**src/rtl/driver_core_loader_if.sv**
```systemverilog
// Command handshake plus the registered driver_core "_a" bus, grouped for the loader.
// The loader (slave) consumes commands and drives the core bus; the source (master) drives commands.
interface driver_core_loader_if #(
  parameter int MAL = 6
);
  logic            cmd_valid;
  logic            cmd_ready;
  logic [2:0]      cmd_op;
  logic [MAL-1:0]  cmd_addr;
  logic [15:0]     cmd_data;
  logic            busy;
  logic            err_illegal;

  logic [2:0]      mask_select_a;
  logic [MAL-1:0]  mem_address_a;
  logic            mem_write_n_a;
  logic            mem_dot_write_n_a;
  logic [MAL-1:0]  row_select_a;
  logic [MAL-1:0]  col_select_a;
  logic [MAL-1:0]  mem_sel_col_address_a;
  logic [15:0]     data_in_a;
  logic            mem_sel_write_n_a;
  logic            row_col_select_a;
  logic            output_active_a;
  logic            inverter_select_a;

  modport master (
    output cmd_valid, cmd_op, cmd_addr, cmd_data,
    input  cmd_ready, busy, err_illegal,
    input  mask_select_a, mem_address_a, mem_write_n_a, mem_dot_write_n_a,
    input  row_select_a, col_select_a, mem_sel_col_address_a, data_in_a,
    input  mem_sel_write_n_a, row_col_select_a, output_active_a, inverter_select_a
  );

  modport slave (
    input  cmd_valid, cmd_op, cmd_addr, cmd_data,
    output cmd_ready, busy, err_illegal,
    output mask_select_a, mem_address_a, mem_write_n_a, mem_dot_write_n_a,
    output row_select_a, col_select_a, mem_sel_col_address_a, data_in_a,
    output mem_sel_write_n_a, row_col_select_a, output_active_a, inverter_select_a
  );
endinterface

```
**src/rtl/driver_core_loader.sv**
```systemverilog
// Sequences configuration and memory-load commands into one driver_core, framing every
// write with setup/strobe/hold windows so the core samples stable address and data.
module driver_core_loader #(
  parameter int MEM_ADDRESS_LENGTH = 6,
  parameter int SETUP_CYCLES       = 4,
  parameter int STROBE_CYCLES      = 4,
  parameter int HOLD_CYCLES        = 4,
  parameter bit BLANK_ON_WRITE     = 1'b1
) (
  input logic                 clock_i,
  input logic                 reset_i,
  driver_core_loader_if.slave bus
);
  // state  | meaning
  // IDLE   | ready for a command
  // SETUP  | write fields stable, strobe still high
  // STROBE | selected write strobe low
  // HOLD   | fields held after the strobe, or static-op settle time
  typedef enum logic [1:0] {S_IDLE, S_SETUP, S_STROBE, S_HOLD} state_e;

  localparam int            MAL       = MEM_ADDRESS_LENGTH;
  localparam int            CW        = 16;
  localparam logic [CW-1:0] SETUP_LD  = CW'(SETUP_CYCLES - 1);
  localparam logic [CW-1:0] STROBE_LD = CW'(STROBE_CYCLES - 1);
  localparam logic [CW-1:0] HOLD_LD   = CW'(HOLD_CYCLES - 1);

  localparam logic [1:0] W_MEM  = 2'd0;
  localparam logic [1:0] W_DOT  = 2'd1;
  localparam logic [1:0] W_SEL  = 2'd2;
  localparam logic [1:0] W_NONE = 2'd3;

  state_e         state_q, state_d;
  logic [CW-1:0]  cnt_q, cnt_d;
  logic [1:0]     wop_q, wop_d;
  logic [MAL-1:0] mem_addr_q, mem_addr_d, row_q, row_d, col_q, col_d, sel_col_q, sel_col_d;
  logic [15:0]    data_q, data_d;
  logic [2:0]     mask_q, mask_d;
  logic           rcs_q, rcs_d, inv_q, inv_d, act_q, act_d, oa_q, oa_d, err_q, err_d;
  logic           wr_n_q, wr_n_d, dot_n_q, dot_n_d, sel_n_q, sel_n_d;
  logic           ready, accept;

  assign ready  = (state_q == S_IDLE) && !reset_i;
  assign accept = bus.cmd_valid && ready;

  always_comb begin
    state_d    = state_q;
    cnt_d      = cnt_q;
    wop_d      = wop_q;
    mem_addr_d = mem_addr_q;
    data_d     = data_q;
    sel_col_d  = sel_col_q;
    rcs_d      = rcs_q;
    row_d      = row_q;
    col_d      = col_q;
    mask_d     = mask_q;
    inv_d      = inv_q;
    act_d      = act_q;
    err_d      = err_q;

    case (state_q)
      S_IDLE: begin
        if (accept) begin
          case (bus.cmd_op)
            3'd0, 3'd1: begin
              mem_addr_d = bus.cmd_addr;
              data_d     = bus.cmd_data;
              wop_d      = (bus.cmd_op == 3'd0) ? W_MEM : W_DOT;
              state_d    = S_SETUP;
              cnt_d      = SETUP_LD;
            end
            3'd2: begin
              sel_col_d = bus.cmd_addr;
              rcs_d     = bus.cmd_data[0];
              wop_d     = W_SEL;
              state_d   = S_SETUP;
              cnt_d     = SETUP_LD;
            end
            3'd3: begin
              row_d   = bus.cmd_addr;
              col_d   = bus.cmd_data[MAL-1:0];
              wop_d   = W_NONE;
              state_d = S_HOLD;
              cnt_d   = HOLD_LD;
            end
            3'd4: begin
              mask_d  = bus.cmd_data[2:0];
              inv_d   = bus.cmd_data[3];
              act_d   = bus.cmd_data[4];
              wop_d   = W_NONE;
              state_d = S_HOLD;
              cnt_d   = HOLD_LD;
            end
            // Illegal ops are consumed in place; only the sticky flag changes.
            default: err_d = 1'b1;
          endcase
        end
      end
      S_SETUP: begin
        if (cnt_q == '0) begin
          state_d = S_STROBE;
          cnt_d   = STROBE_LD;
        end else begin
          cnt_d = cnt_q - CW'(1);
        end
      end
      S_STROBE: begin
        if (cnt_q == '0) begin
          state_d = S_HOLD;
          cnt_d   = HOLD_LD;
        end else begin
          cnt_d = cnt_q - CW'(1);
        end
      end
      S_HOLD: begin
        if (cnt_q == '0) begin
          state_d = S_IDLE;
        end else begin
          cnt_d = cnt_q - CW'(1);
        end
      end
      default: state_d = S_IDLE;
    endcase

    // Strobes and blanking are decoded from the next state so they register glitch-free.
    wr_n_d  = !((state_d == S_STROBE) && (wop_d == W_MEM));
    dot_n_d = !((state_d == S_STROBE) && (wop_d == W_DOT));
    sel_n_d = !((state_d == S_STROBE) && (wop_d == W_SEL));
    oa_d    = (BLANK_ON_WRITE && (state_d != S_IDLE) && (wop_d != W_NONE)) ? 1'b0 : act_d;
  end

  always_ff @(posedge clock_i) begin
    if (reset_i) begin
      state_q    <= S_IDLE;
      cnt_q      <= '0;
      wop_q      <= W_NONE;
      mem_addr_q <= '0;
      data_q     <= '0;
      sel_col_q  <= '0;
      rcs_q      <= 1'b0;
      row_q      <= '0;
      col_q      <= '0;
      mask_q     <= '0;
      inv_q      <= 1'b0;
      act_q      <= 1'b0;
      oa_q       <= 1'b0;
      err_q      <= 1'b0;
      wr_n_q     <= 1'b1;
      dot_n_q    <= 1'b1;
      sel_n_q    <= 1'b1;
    end else begin
      state_q    <= state_d;
      cnt_q      <= cnt_d;
      wop_q      <= wop_d;
      mem_addr_q <= mem_addr_d;
      data_q     <= data_d;
      sel_col_q  <= sel_col_d;
      rcs_q      <= rcs_d;
      row_q      <= row_d;
      col_q      <= col_d;
      mask_q     <= mask_d;
      inv_q      <= inv_d;
      act_q      <= act_d;
      oa_q       <= oa_d;
      err_q      <= err_d;
      wr_n_q     <= wr_n_d;
      dot_n_q    <= dot_n_d;
      sel_n_q    <= sel_n_d;
    end
  end

  assign bus.cmd_ready             = ready;
  assign bus.busy                  = (state_q != S_IDLE);
  assign bus.err_illegal           = err_q;
  assign bus.mask_select_a         = mask_q;
  assign bus.mem_address_a         = mem_addr_q;
  assign bus.mem_write_n_a         = wr_n_q;
  assign bus.mem_dot_write_n_a     = dot_n_q;
  assign bus.row_select_a          = row_q;
  assign bus.col_select_a          = col_q;
  assign bus.mem_sel_col_address_a = sel_col_q;
  assign bus.data_in_a             = data_q;
  assign bus.mem_sel_write_n_a     = sel_n_q;
  assign bus.row_col_select_a      = rcs_q;
  assign bus.output_active_a       = oa_q;
  assign bus.inverter_select_a     = inv_q;
endmodule
```
**src/flat_wrapper.sv**
```systemverilog
// flat-port wrapper written by rule: the top's interface ports become plain ports
module driver_core_loader_flat 
#(
  parameter int MEM_ADDRESS_LENGTH = 6,
  parameter int SETUP_CYCLES       = 4,
  parameter int STROBE_CYCLES      = 4,
  parameter int HOLD_CYCLES        = 4,
  parameter bit BLANK_ON_WRITE     = 1'b1
)
  (clock_i, reset_i, bus_cmd_valid, bus_cmd_op, bus_cmd_addr, bus_cmd_data, bus_cmd_ready, bus_busy, bus_err_illegal, bus_mask_select_a, bus_mem_address_a, bus_mem_write_n_a, bus_mem_dot_write_n_a, bus_row_select_a, bus_col_select_a, bus_mem_sel_col_address_a, bus_data_in_a, bus_mem_sel_write_n_a, bus_row_col_select_a, bus_output_active_a, bus_inverter_select_a);
  driver_core_loader_if bus_i ();
  input logic clock_i;
  input logic reset_i;
  input wire logic [$bits(bus_i.cmd_valid)-1:0] bus_cmd_valid;
  input wire logic [$bits(bus_i.cmd_op)-1:0] bus_cmd_op;
  input wire logic [$bits(bus_i.cmd_addr)-1:0] bus_cmd_addr;
  input wire logic [$bits(bus_i.cmd_data)-1:0] bus_cmd_data;
  output wire logic [$bits(bus_i.cmd_ready)-1:0] bus_cmd_ready;
  output wire logic [$bits(bus_i.busy)-1:0] bus_busy;
  output wire logic [$bits(bus_i.err_illegal)-1:0] bus_err_illegal;
  output wire logic [$bits(bus_i.mask_select_a)-1:0] bus_mask_select_a;
  output wire logic [$bits(bus_i.mem_address_a)-1:0] bus_mem_address_a;
  output wire logic [$bits(bus_i.mem_write_n_a)-1:0] bus_mem_write_n_a;
  output wire logic [$bits(bus_i.mem_dot_write_n_a)-1:0] bus_mem_dot_write_n_a;
  output wire logic [$bits(bus_i.row_select_a)-1:0] bus_row_select_a;
  output wire logic [$bits(bus_i.col_select_a)-1:0] bus_col_select_a;
  output wire logic [$bits(bus_i.mem_sel_col_address_a)-1:0] bus_mem_sel_col_address_a;
  output wire logic [$bits(bus_i.data_in_a)-1:0] bus_data_in_a;
  output wire logic [$bits(bus_i.mem_sel_write_n_a)-1:0] bus_mem_sel_write_n_a;
  output wire logic [$bits(bus_i.row_col_select_a)-1:0] bus_row_col_select_a;
  output wire logic [$bits(bus_i.output_active_a)-1:0] bus_output_active_a;
  output wire logic [$bits(bus_i.inverter_select_a)-1:0] bus_inverter_select_a;
  assign bus_i.cmd_valid = bus_cmd_valid;
  assign bus_i.cmd_op = bus_cmd_op;
  assign bus_i.cmd_addr = bus_cmd_addr;
  assign bus_i.cmd_data = bus_cmd_data;
  assign bus_cmd_ready = bus_i.cmd_ready;
  assign bus_busy = bus_i.busy;
  assign bus_err_illegal = bus_i.err_illegal;
  assign bus_mask_select_a = bus_i.mask_select_a;
  assign bus_mem_address_a = bus_i.mem_address_a;
  assign bus_mem_write_n_a = bus_i.mem_write_n_a;
  assign bus_mem_dot_write_n_a = bus_i.mem_dot_write_n_a;
  assign bus_row_select_a = bus_i.row_select_a;
  assign bus_col_select_a = bus_i.col_select_a;
  assign bus_mem_sel_col_address_a = bus_i.mem_sel_col_address_a;
  assign bus_data_in_a = bus_i.data_in_a;
  assign bus_mem_sel_write_n_a = bus_i.mem_sel_write_n_a;
  assign bus_row_col_select_a = bus_i.row_col_select_a;
  assign bus_output_active_a = bus_i.output_active_a;
  assign bus_inverter_select_a = bus_i.inverter_select_a;
  driver_core_loader #(.MEM_ADDRESS_LENGTH(MEM_ADDRESS_LENGTH), .SETUP_CYCLES(SETUP_CYCLES), .STROBE_CYCLES(STROBE_CYCLES), .HOLD_CYCLES(HOLD_CYCLES), .BLANK_ON_WRITE(BLANK_ON_WRITE)) u_core (.clock_i(clock_i), .reset_i(reset_i), .bus(bus_i));
endmodule
```
**config.mk**
```make
export PLATFORM = asap7
export DESIGN_NAME = driver_core_loader_flat
export DESIGN_NICKNAME = d
export VERILOG_FILES = /design/src/rtl/driver_core_loader_if.sv /design/src/rtl/driver_core_loader.sv /design/src/flat_wrapper.sv
export SDC_FILE = /design/constraint.sdc
export NUM_CORES = 1
export LEC_CHECK = 0
export BUFFER_PORTS_ARGS = -buffer_cell BUFx2_ASAP7_75t_R
export CORE_MARGIN = 1.5
export CORE_UTILIZATION = 45
export CORNER = TC
export CTS_CLUSTER_DIAMETER = 50
export DETAILED_ROUTE_END_ITERATION = 8
export PLACE_DENSITY = 0.69
export REMOVE_ABC_BUFFERS = 1
export SYNTH_ARGS = -nofsm -noshare
export SYNTH_HDL_FRONTEND = slang
export SYNTH_SLANG_ARGS = --single-unit
```
**constraint.sdc**
```tcl
# times in ps, capacitances in fF
create_clock -name clock_i -period 590 [get_ports clock_i]
set_clock_uncertainty 5 [all_clocks]
set_input_delay 0 -clock clock_i [delete_from_list [all_inputs] [get_ports clock_i]]
set_output_delay 0 -clock clock_i [all_outputs]
set_load 5 [all_outputs]
```
==> summary.md, run 1 <==
| Metric | Value |
|---|---|
| Outcome | finished, final reports clean |
| Leakage power | 59.2 nW |
| Clock root buffer | BUFx2 |
| Startpoint Class | register |
| RSZ-0062 raised after global routing | no |
| RR Startpoint | u_core.state_q[0] |
| Worst setup margin | 206 ps |
| Gr ovfl total | 0 |
| Slew Limit Fails | 0 |
| Crit path cell chain | AND2x4 -> INVx4 -> OR3x1 -> OR4x1 -> NAND2x1 -> OA211x2 -> BUFx2 |
| Die Span X | 13.1 um |
| I/O Buffers | 79 |
| Total track usage | 0.0727 |
| Global-route wire length before repair | 1610 um |
| Layout Nets | 547 |
| Area Growth Syn to Fin | 32.4% |
| Largest net degree at the start of global routing | 43 |
| Maximum vdd drop | 3.03 mV |
| Main combinational cell family by area after synthesis | simple AND/OR/NAND/NOR gates |
| Final-report hold violation count | 0 |
| Flop and latch count out of synthesis | 71 |
| Crit Path Class | register to register |
| Worst slack, placed | 212 ps |
| Worst setup path startpoint | u_core.state_q[0] |
| Worst slew pin tran | 211 ps |
| CTS clk-pin slew, worst paths | 41 ps |
| Ports | 80 |
| PD cells | 8480 nW/um2 |
| HP Start | bus_cmd_data[6] |
| Dpl cell area | 52.4 um2 |
| Height of the die | 13.1 um |
| DRT iter0 DRCs | 89 |
| Final setup viols | 0 |
| Post-DP HPWL | 666 um |
| Adder-cell share of the synthesized area | 0 |
| Routability congestion estimate from global placement | 0.519 |
| Vias in the first global route | 3476 |
| Synthesized cell area | 45.9 um2 |
| Die area | 172 um2 |
| DR vias | 3678 |
| Compound-Gate Fraction of Synth Area | 0.185 |
| Critical Path AT | 433 ps |
| DR DRC count | 0 |
| Post-CTS sizing | 0 |
| Number of diodes | 0 |
| CP required | 639 ps |
| CP endpoint kind | register |
| First-pass DRT Iterations | 4 |
| Core footprint | 97.6 um2 |
| FP Rows | 36 |
| Post-synthesis xor/xnor area fraction | 0.0175 |
| CTS Buf Count | 9 |
| CTS tree | done |
| Syn Inst Count | 359 |
| Syn_area_per_cell | 0.128 um2 |
| Netlist cell types | 28 |
| Final min period | 384 ps |
| Slew HR | 0.342 |
| Min-delay worst type | primary input to register |
| Slowest stage delay, CP | 114 ps |
| Syn. warnings | 1 |
| TNS Setup | 0 ps |
| Layout cell share with drive strength beyond 1 | 0.542 |
| Period utilization | 0.651 |
| Post-DRT Antenna Nets | 0 |
| H-tree depth | 3 |
| DR WL/cell | 1.69 um |
| Routed WL | 1010 um |
| Vias/cell | 6.17 |
| CTS max path bufs | 2 |
| Max frequency | 2600 MHz |
| Num Clock Sinks | 71 |
| Cell area after layout | 60.8 um2 |
| Post-synthesis simple-gate area fraction | 0.246 |
| Crit path max fanout | 25 |
| Fillcell total | 506 |
| Critical path's slowest cell | OR4x1 |
| Latest clock arrival within the worst-skew pair | 64 ps |
| Initial Utilization | 0.470 |
| Sequential area share after synthesis | 0.451 |
| Max-cap violations | 0 |
placed cells by master (no fill, tap or decap):
cell / n
NOR2x1: 8
OR2x2: 29
XNOR2x2: 2
BUFx4f: 1
OR4x1: 9
NAND3x1: 1
BUFx2: 176
AND4x1: 8
AND2x4: 1
DFFHQNx1: 71
OA21x2: 6
INVx1: 70
INVx6: 1
OR5x1: 5
AND3x1: 4
INVx3: 2
AO21x1: 6
AOI211x1: 2
INVx5: 1
AND2x2: 10
OAI21x1: 4
AND5x1: 4
OA211x2: 47
NAND2x1: 31
AOI21x1: 7
BUFx24: 2
INVx4: 1
BUFx3: 1
OR3x1: 8
NOR3x1: 2
XOR2x2: 3
OA31x2: 1
area by class of cell:
cell class,count,area (um2),area share
timing repair buffer,168,12.3,0.202
clock buffer,12,1.65,0.0271
multi-input combinational,198,20.6,0.338
clock inverter,4,0.365,0.00600
sequential,71,20.7,0.341
tap,72,2.10,0.0345
inverter,71,3.15,0.0518
metal layers:
| metal | wire, um | part of all wire | GRT usage | up-vias |
|---|---|---|---|---|
| M5 | 33 | 0.033 | 0.0192 | 0 |
| M1 | - | - | - | 1509 |
| M4 | 82 | 0.081 | 0.0219 | 41 |
| M2 | 402 | 0.40 | 0.165 | 1944 |
| M7 | 0 | 0 | 0 | - |
| M6 | 0 | 0 | 0 | 0 |
| M3 | 491 | 0.49 | 0.147 | 184 |
cells by family (layout without fill, tap and decap cells):
| kind of cell | count (synthesis) | after routing |
|---|---|---|
| compound gates | 73 | 73 |
| flops | 71 | 71 |
| buf+inv | 90 | 255 |
| simple gates | 120 | 120 |
| xor+xnor | 5 | 5 |
critical path: cells and delay by family (launching register included):
kind	cells	cell delay, ps
DFF	1	80
buffers and inverters	2	29
AOI/OAI and AO/OA	1	33
and+or+nand+nor	4	220
what timing repair did:
item / in CTS / in global routing
hold buffers: 87 / 1
hold endpoints to repair: 59 / 1
setup buffers: 0 / 0
flip-flops by register name, indices dropped and copies added (netlist names), 2 cells and up:
signal,count
u_core.bus.data_in_a,16
u_core.cnt_q,16
u_core.bus.col_select_a,6
u_core.bus.mem_address_a,6
u_core.bus.mem_sel_col_address_a,6
u_core.bus.row_select_a,6
u_core.bus.mask_select_a,3
u_core.state_q,2
u_core.wop_q,2
synth_stat cells:
| master | instances | area [um2] |
|---|---|---|
| BUFx6f | 1 | 0.146 |
| NAND3x1 | 1 | 0.160 |
| NOR2x1 | 8 | 0.700 |
| DFFHQNx1 | 71 | 20.7 |
| AND4x1 | 8 | 0.816 |
| AND5x1 | 4 | 0.467 |
| OR4x1 | 9 | 0.919 |
| AND2x4 | 1 | 0.146 |
| INVx1 | 70 | 3.06 |
| AOI21x1 | 7 | 0.816 |
| AO21x1 | 6 | 0.525 |
| AND3x1 | 4 | 0.350 |
| INVx4 | 1 | 0.0875 |
| OA31x2 | 1 | 0.219 |
| BUFx2 | 15 | 1.09 |
| OAI21x1 | 4 | 0.467 |
| BUFx3 | 3 | 0.262 |
| AND2x2 | 10 | 0.875 |
| NOR3x1 | 2 | 0.321 |
| XNOR2x2 | 2 | 0.321 |
| OR2x2 | 29 | 2.54 |
| OA211x2 | 47 | 5.48 |
| OA21x2 | 6 | 0.612 |
| NAND2x1 | 31 | 2.71 |
| AOI211x1 | 2 | 0.350 |
| OR5x1 | 5 | 0.583 |
| OR3x1 | 8 | 0.700 |
| XOR2x2 | 3 | 0.481 |
final timing paths:
check,end,slack [ps],cells after the start
setup / recovery,u_core.bus.col_select_a[5],206,7
hold / removal,u_core.bus.data_in_a[6],6,5
setup reg to reg,u_core.bus.col_select_a[5],206,7
hold reg to reg,u_core.act_q,62,2
report_power, final:
part / total [W] / switching (W) / internal (W)
Sequential: 0.000198 / 0.0000175 / 0.000180
Combinational: 0.000206 / 0.000109 / 0.0000977
Clock: 0.000111 / 0.0000559 / 0.0000555
Total: 0.000516 / 0.000182 / 0.000334
per-stage QoR:
stage | util | hold slack, ps | power, W | cells
6_report | 0.623 | 5.53 | 0.000516 | 596
5_1_grt | 0.623 | 0.127 | 0.000533 | 596
4_1_cts | 0.622 | 3.17 | 0.000515 | 595
3_5_place_dp | 0.536 | 30.9 | 0.000399 | 492
3_3_place_gp | 0.536 | 31.0 | 0.000397 | 492
2_1_floorplan | - | -9.31 | 0.000372 | 340
Note: power is estimated with default switching activity, not from simulation.
==> inputs of run 2 (changes only) <==
- ABC_AREA: unset -> 1
- PLACE_DENSITY: 0.69 -> 0.71
- clock period: 590 -> 350 ps (I/O delays scaled with it)
==> summary.md, run 2 <==
| Metric | Value |
|---|---|
| Max-cap violations | 0 (unchanged) |
| Slowest stage delay, CP | 74 ps (was 114 ps) |
| CTS tree | done (unchanged) |
| Syn Inst Count | 385 (was 359) |
| TNS Setup | 0 ps (unchanged) |
| Post-synth ARST share | 0 (unchanged) |
| Crit path max fanout | 10 (was 25) |
| Num Clock Sinks | 71 (unchanged) |
| DRT iter0 DRCs | 77 (was 89) |
| Post-synthesis simple-gate area fraction | 0.212 (was 0.246) |
| Cell area after layout | 65.6 um2 (was 60.8 um2) |
| Post-synth top area share | 0.418 (was 0.451) |
| Die area | 182 um2 (was 172 um2) |
| I/O Buffers | 79 (unchanged) |
| Most frequent cells in the layout | BUFx2 (196), INVx1 (75), DFFHQNx1 (71) (was BUFx2 (176), DFFHQNx1 (71), INVx1 (70)) |
| Main combinational cell family by area after synthesis | compound AO/OA/AOI/OAI gates (was simple AND/OR/NAND/NOR gates) |
| CTS clk-pin slew, worst paths | 37 ps (was 41 ps) |
| Layout Nets | 600 (was 547) |
| Flop and latch count out of synthesis | 71 (unchanged) |
| PD cells | 15100 nW/um2 (was 8480 nW/um2) |
| Min-delay worst type | primary input to register (unchanged) |
| Max frequency | 3100 MHz (was 2600 MHz) |
| Vias in the first global route | 3836 (was 3476) |
| First-pass DRT Iterations | 3 (was 4) |
| Post-DRT Antenna Nets | 0 (unchanged) |
| Routability congestion estimate from global placement | 0.541 (was 0.519) |
| Syn_area_per_cell | 0.129 um2 (was 0.128 um2) |
| Maximum vdd drop | 8.68 mV (was 3.03 mV) |
| Total track usage | 0.0760 (was 0.0727) |
| Worst slack, placed | 34.7 ps (was 212 ps) |
| DR DRC count | 0 (unchanged) |
| Gr ovfl total | 0 (unchanged) |
| DR WL/cell | 1.70 um (was 1.69 um) |
| Height of the die | 13.5 um (was 13.1 um) |
| Commonest non-fill, non-tap cell in the layout | BUFx2 (unchanged) |
| FP Rows | 38 (was 36) |
| Final setup viols | 0 (unchanged) |
| Outcome | finished, final reports clean (unchanged) |
| Postcts setup bufs | 0 (unchanged) |
| RSZ-0062 raised after global routing | no (unchanged) |
| Final-report hold violation count | 0 (unchanged) |
| Most frequent cell after synthesis | INVx1 (was DFFHQNx1) |
| Core Util, Final | 0.611 (was 0.623) |
| Routed WL | 1110 um (was 1010 um) |
| Post-DP HPWL | 707 um (was 666 um) |
| Synthesized cell area | 49.5 um2 (was 45.9 um2) |
| Area Growth Syn to Fin | 32.5% (was 32.4%) |
| DR vias | 3899 (was 3678) |
| Post-synthesis xor/xnor area fraction | 0.00648 (was 0.0175) |
| Area contributors post-synth | DFFHQNx1 (42%), OA21x2 (9.7%), NAND2x1 (7.6%) (was DFFHQNx1 (45%), OA211x2 (12%), INVx1 (6.7%)) |
| Multi-input gate area | 23.6 um2 (was 20.6 um2) |
| Core footprint | 107 um2 (was 97.6 um2) |
| Critical Path AT | 379 ps (was 433 ps) |
| CTS Buf Count | 9 (unchanged) |
| Fillcell total | 539 (was 506) |
| CTS max path bufs | 2 (unchanged) |
| Global-route wire length before repair | 1780 um (was 1610 um) |
| Vias/cell | 5.98 (was 6.17) |
| Leakage power | 62.8 nW (was 59.2 nW) |
| Reg area | 20.7 um2 (unchanged) |
| Hold Path Stages | 6 (was 5) |
| Initial Utilization | 0.461 (was 0.470) |
| Sequential area share after synthesis | 0.418 (was 0.451) |
| Main flop type after synthesis | DFFHQNx1 (unchanged) |
| CP endpoint kind | register (unchanged) |
| Layout cell share with drive strength beyond 1 | 0.517 (was 0.542) |
| Netlist cell types | 31 (was 28) |
| Tot Pwr | 0.000991 W (was 0.000516 W) |
| Startpoint Class | register (unchanged) |
| Worst setup margin | 27.9 ps (was 206 ps) |
| Number of diodes | 0 (unchanged) |
| Critical path's slowest cell | DFFHQNx1 (was OR4x1) |
| Slew Limit Fails | 0 (unchanged) |
| Slew HR | 0.521 (was 0.342) |
| Crit path cell chain | NAND2x2 -> NOR2x2 -> NAND2x1 -> NOR2x1 -> AOI21x1 -> AO21x2 -> NOR3x2 (was AND2x4 -> INVx4 -> OR3x1 -> OR4x1 -> NAND2x1 -> OA211x2 -> BUFx2) |
| Latest clock arrival within the worst-skew pair | 65 ps (was 64 ps) |
| Post-synth top cells | INVx1 (75), DFFHQNx1 (71), OA21x2 (47), NAND2x1 (43), NOR2x1 (20) (was DFFHQNx1 (71), INVx1 (70), OA211x2 (47), NAND2x1 (31), OR2x2 (29)) |
| Dpl cell area | 56.2 um2 (was 52.4 um2) |
| Largest net degree at the start of global routing | 44 (was 43) |
| Compound-Gate Fraction of Synth Area | 0.258 (was 0.185) |
| Syn. warnings | 1 (unchanged) |
| H-tree depth | 3 (unchanged) |
| Worst slew pin tran | 153 ps (was 211 ps) |
| CP required | 407 ps (was 639 ps) |
| R2R depth | 7 (unchanged) |
| Post-CTS sizing | 0 (unchanged) |
| Ports | 80 (unchanged) |
| Clock root buffer | BUFx2 (unchanged) |
| Adder-cell share of the synthesized area | 0 (unchanged) |
| Crit Path Class | register to register (unchanged) |
| Final min period | 322 ps (was 384 ps) |
| Die Span X | 13.5 um (was 13.1 um) |
| Synth area leader | DFFHQNx1 (unchanged) |
| Period utilization | 0.920 (was 0.651) |
run 2: changes by cell type after synthesis, sizes merged, moves of 6 or more:
cell / previous run / this run
AOI21: 7 / 19
AND4: 8 / 2
OA21: 6 / 47
NAND3: 1 / 9
NAND2: 31 / 48
OR4: 9 / 0
OR2: 29 / 1
OA211: 47 / 17
NOR2: 8 / 23
AO21: 6 / 19
run 2: final timing paths:
path	start	to	slack, ps
worst min register to register	u_core.cnt_q[1]	u_core.cnt_q[1]	57
worst max-delay path	u_core.cnt_q[1]	u_core.cnt_q[7]	28
worst min-delay path	bus_cmd_op[2]	u_core.bus.mem_dot_write_n_a	6
worst max register to register	u_core.cnt_q[1]	u_core.cnt_q[7]	28
run 2: layer usage:
layer,GRT usage,wire length (um)
M7,0,0
M3,0.159,575
M4,0.0365,113
M5,0.0303,44
M6,0,0
M2,0.145,378
run 2: area by class of cell:
class                      count  area share
clock buffer                  11      0.0184
clock inverter                 4     0.00489
inverter                      76      0.0509
multi-input combinational    220       0.360
sequential                    71       0.315
tap                           76      0.0338
timing repair buffer         194       0.217
run 2: critical path: cells and delay by family, from the launching register on:
family / cells / cell delay, ps
AO/OA/AOI/OAI: 2 / 99
flip-flops: 1 / 74
AND/OR/NAND/NOR: 5 / 135
run 2: per-stage QoR:
step	instances	hold WS [ps]
final	652	6.36
after global routing	652	1.32
after CTS	647	0.0237
after detailed placement	529	22.5
after global placement	529	22.3
after floorplan	367	-10.3
run 2: cell families after synthesis:
family,count (synthesis)
XOR/XNOR,2
buffers and inverters,94
AO/OA/AOI/OAI,117
flip-flops,71
AND/OR/NAND/NOR,101
run 2: repair_timing:
action                                 in CTS  in global routing
setup endpoints to repair                   0                  0
endpoints found under the hold margin      54                  5
hold buffers                              103                  5
run 2: power breakdown:
group          total, W  leakage, nW  switching, W  internal, W
Sequential     0.000333         15.6     0.0000322     0.000300
Clock          0.000153         1.82     0.0000887    0.0000645
Combinational  0.000505         45.4      0.000312     0.000194
==> inputs of run 3 (changes only) <==
- CELL_PAD_IN_SITES_DETAIL_PLACEMENT: unset -> 0
- CELL_PAD_IN_SITES_GLOBAL_PLACEMENT: unset -> 1
- CORE_UTILIZATION: 45 -> 39
- GPL_TIMING_DRIVEN: unset -> 0
- PLACE_DENSITY: 0.71 -> 0.81
==> summary.md, run 3 (synthesis results as in run 2) <==
| Metric | Value |
|---|---|
| CP required | 395 ps (was 407 ps) |
| DRT iter0 DRCs | 40 (was 77) |
| Tot Pwr | 0.000983 W (was 0.000991 W) |
| DR WL/cell | 1.62 um (was 1.70 um) |
| CTS tree | done (unchanged) |
| Post-DRT Antenna Nets | 0 (unchanged) |
| Period utilization | 0.944 (was 0.920) |
| Post-DP HPWL | 679 um (was 707 um) |
| Core footprint | 124 um2 (was 107 um2) |
| Die area | 204 um2 (was 182 um2) |
| Vias/cell | 5.78 (was 5.98) |
| DR DRC count | 0 (unchanged) |
| Global-route wire length before repair | 1680 um (was 1780 um) |
| Slowest stage delay, CP | 75 ps (was 74 ps) |
| Crit path max fanout | 25 (was 10) |
| H-tree depth | 3 (unchanged) |
| Final setup viols | 0 (unchanged) |
| Max-cap violations | 0 (unchanged) |
| Initial Utilization | 0.398 (was 0.461) |
| Critical path's slowest cell | DFFHQNx1 (unchanged) |
| Latest clock arrival within the worst-skew pair | 63 ps (was 65 ps) |
| Layout cell share with drive strength beyond 1 | 0.495 (was 0.517) |
| Max frequency | 3030 MHz (was 3100 MHz) |
| Number of diodes | 0 (unchanged) |
| Slew Limit Fails | 0 (unchanged) |
| Gr ovfl total | 0 (unchanged) |
| Routed WL | 1020 um (was 1110 um) |
| Most frequent cells in the layout | BUFx2 (166), INVx1 (74), DFFHQNx1 (71) (was BUFx2 (196), INVx1 (75), DFFHQNx1 (71)) |
| Min-delay worst type | primary input to register (unchanged) |
| Crit path cell chain | NAND2x2 -> NOR3x2 -> AND3x2 -> INVx3 -> OA21x2 (was NAND2x2 -> NOR2x2 -> NAND2x1 -> NOR2x1 -> AOI21x1 -> AO21x2 -> NOR3x2) |
| Height of the die | 14.3 um (was 13.5 um) |
| Critical Path AT | 376 ps (was 379 ps) |
| Slew HR | 0.525 (was 0.521) |
| Num Clock Sinks | 71 (unchanged) |
| Vias in the first global route | 3664 (was 3836) |
| Final min period | 330 ps (was 322 ps) |
| Worst slew pin tran | 152 ps (was 153 ps) |
| Commonest non-fill, non-tap cell in the layout | BUFx2 (unchanged) |
| DR vias | 3640 (was 3899) |
| PD cells | 15400 nW/um2 (was 15100 nW/um2) |
| Ports | 80 (unchanged) |
| Total track usage | 0.0626 (was 0.0760) |
| CTS Buf Count | 9 (unchanged) |
| TNS Setup | 0 ps (unchanged) |
| CTS max path bufs | 2 (unchanged) |
| First-pass DRT Iterations | 4 (was 3) |
| Maximum vdd drop | 9.50 mV (was 8.68 mV) |
| Worst setup margin | 19.6 ps (was 27.9 ps) |
| Die Span X | 14.3 um (was 13.5 um) |
| Final-report hold violation count | 0 (unchanged) |
| Routability congestion estimate from global placement | 0.542 (was 0.541) |
| Clock root buffer | BUFx4 (was BUFx2) |
| Crit Path Class | register to register (unchanged) |
| CTS clk-pin slew, worst paths | 24 ps (was 37 ps) |
| Largest net degree at the start of global routing | 44 (unchanged) |
| Layout Nets | 572 (was 600) |
| Leakage power | 59.6 nW (was 62.8 nW) |
| FP Rows | 41 (was 38) |
| CP endpoint kind | register (unchanged) |
| Startpoint Class | register (unchanged) |
| RSZ-0062 raised after global routing | no (unchanged) |
| Area Growth Syn to Fin | 28.6% (was 32.5%) |
| Worst slack, placed | -35.4 ps (was 34.7 ps) |
| Outcome | finished, final reports clean (unchanged) |
| I/O Buffers | 79 (unchanged) |
run 3: worst max-delay path: cells and delay by family, from the launching register on:
kind	cells	cell delay [ps]
AND/OR/NAND/NOR	3	139
flip-flops	1	75
buffers and inverters	1	51
AO/OA/AOI/OAI	1	36
run 3: repair_timing:
action                                 in CTS  in global routing
resized for setup                           1                  1
hold buffers                               85                  0
endpoints found under the hold margin      54                  0
setup buffers                               2                  0
setup endpoints to repair                  27                 20
pin swaps                                   1                  0
run 3: power breakdown:
part	internal [W]	switching [W]
Sequential	0.000301	0.0000319
Combinational	0.000189	0.000308
Clock	0.0000671	0.0000852
Total	0.000557	0.000425
run 3: metal layers:
metal / global-route usage / vias to the layer above / routed length, um
M5: 0.0264 / 0 / 36
M6: 0 / 0 / 0
M2: 0.123 / 1885 / 388
M1: - / 1543 / -
M7: 0 / - / 0
M3: 0.121 / 163 / 481
M4: 0.0382 / 49 / 113
run 3: path summary, 6_finish.rpt:
kind / to / slack [ps] / cells past startpoint / from
worst max register to register: u_core.bus.data_in_a[9] / 20 / 5 / u_core.state_q[0]
worst min-delay path: u_core.bus.data_in_a[14] / 3 / 5 / bus_cmd_data[14]
worst max-delay path: u_core.bus.data_in_a[9] / 20 / 5 / u_core.state_q[0]
worst min register to register: u_core.cnt_q[1] / 59 / 1 / u_core.cnt_q[1]
run 3: layout make-up:
cell class              count  area, um2
clock buffers              12       1.27
clock inverters             3      0.219
fillers                   631       60.7
inverters                  76       3.37
multi-input cells         220       23.6
flip-flops and latches     71       20.7
well taps                  82       2.39
repair buffers            166       12.1
run 3: per-stage QoR:
step	instance area, um2	util	instances	hold slack [ps]
3_5_place_dp	55.8	0.449	528	22.6
6_report	63.7	0.512	630	3.11
4_1_cts	63.7	0.512	630	1.17
3_3_place_gp	55.8	0.449	528	22.4
2_1_floorplan	47.6	-	367	-10.3
5_1_grt	63.7	0.512	630	0.402
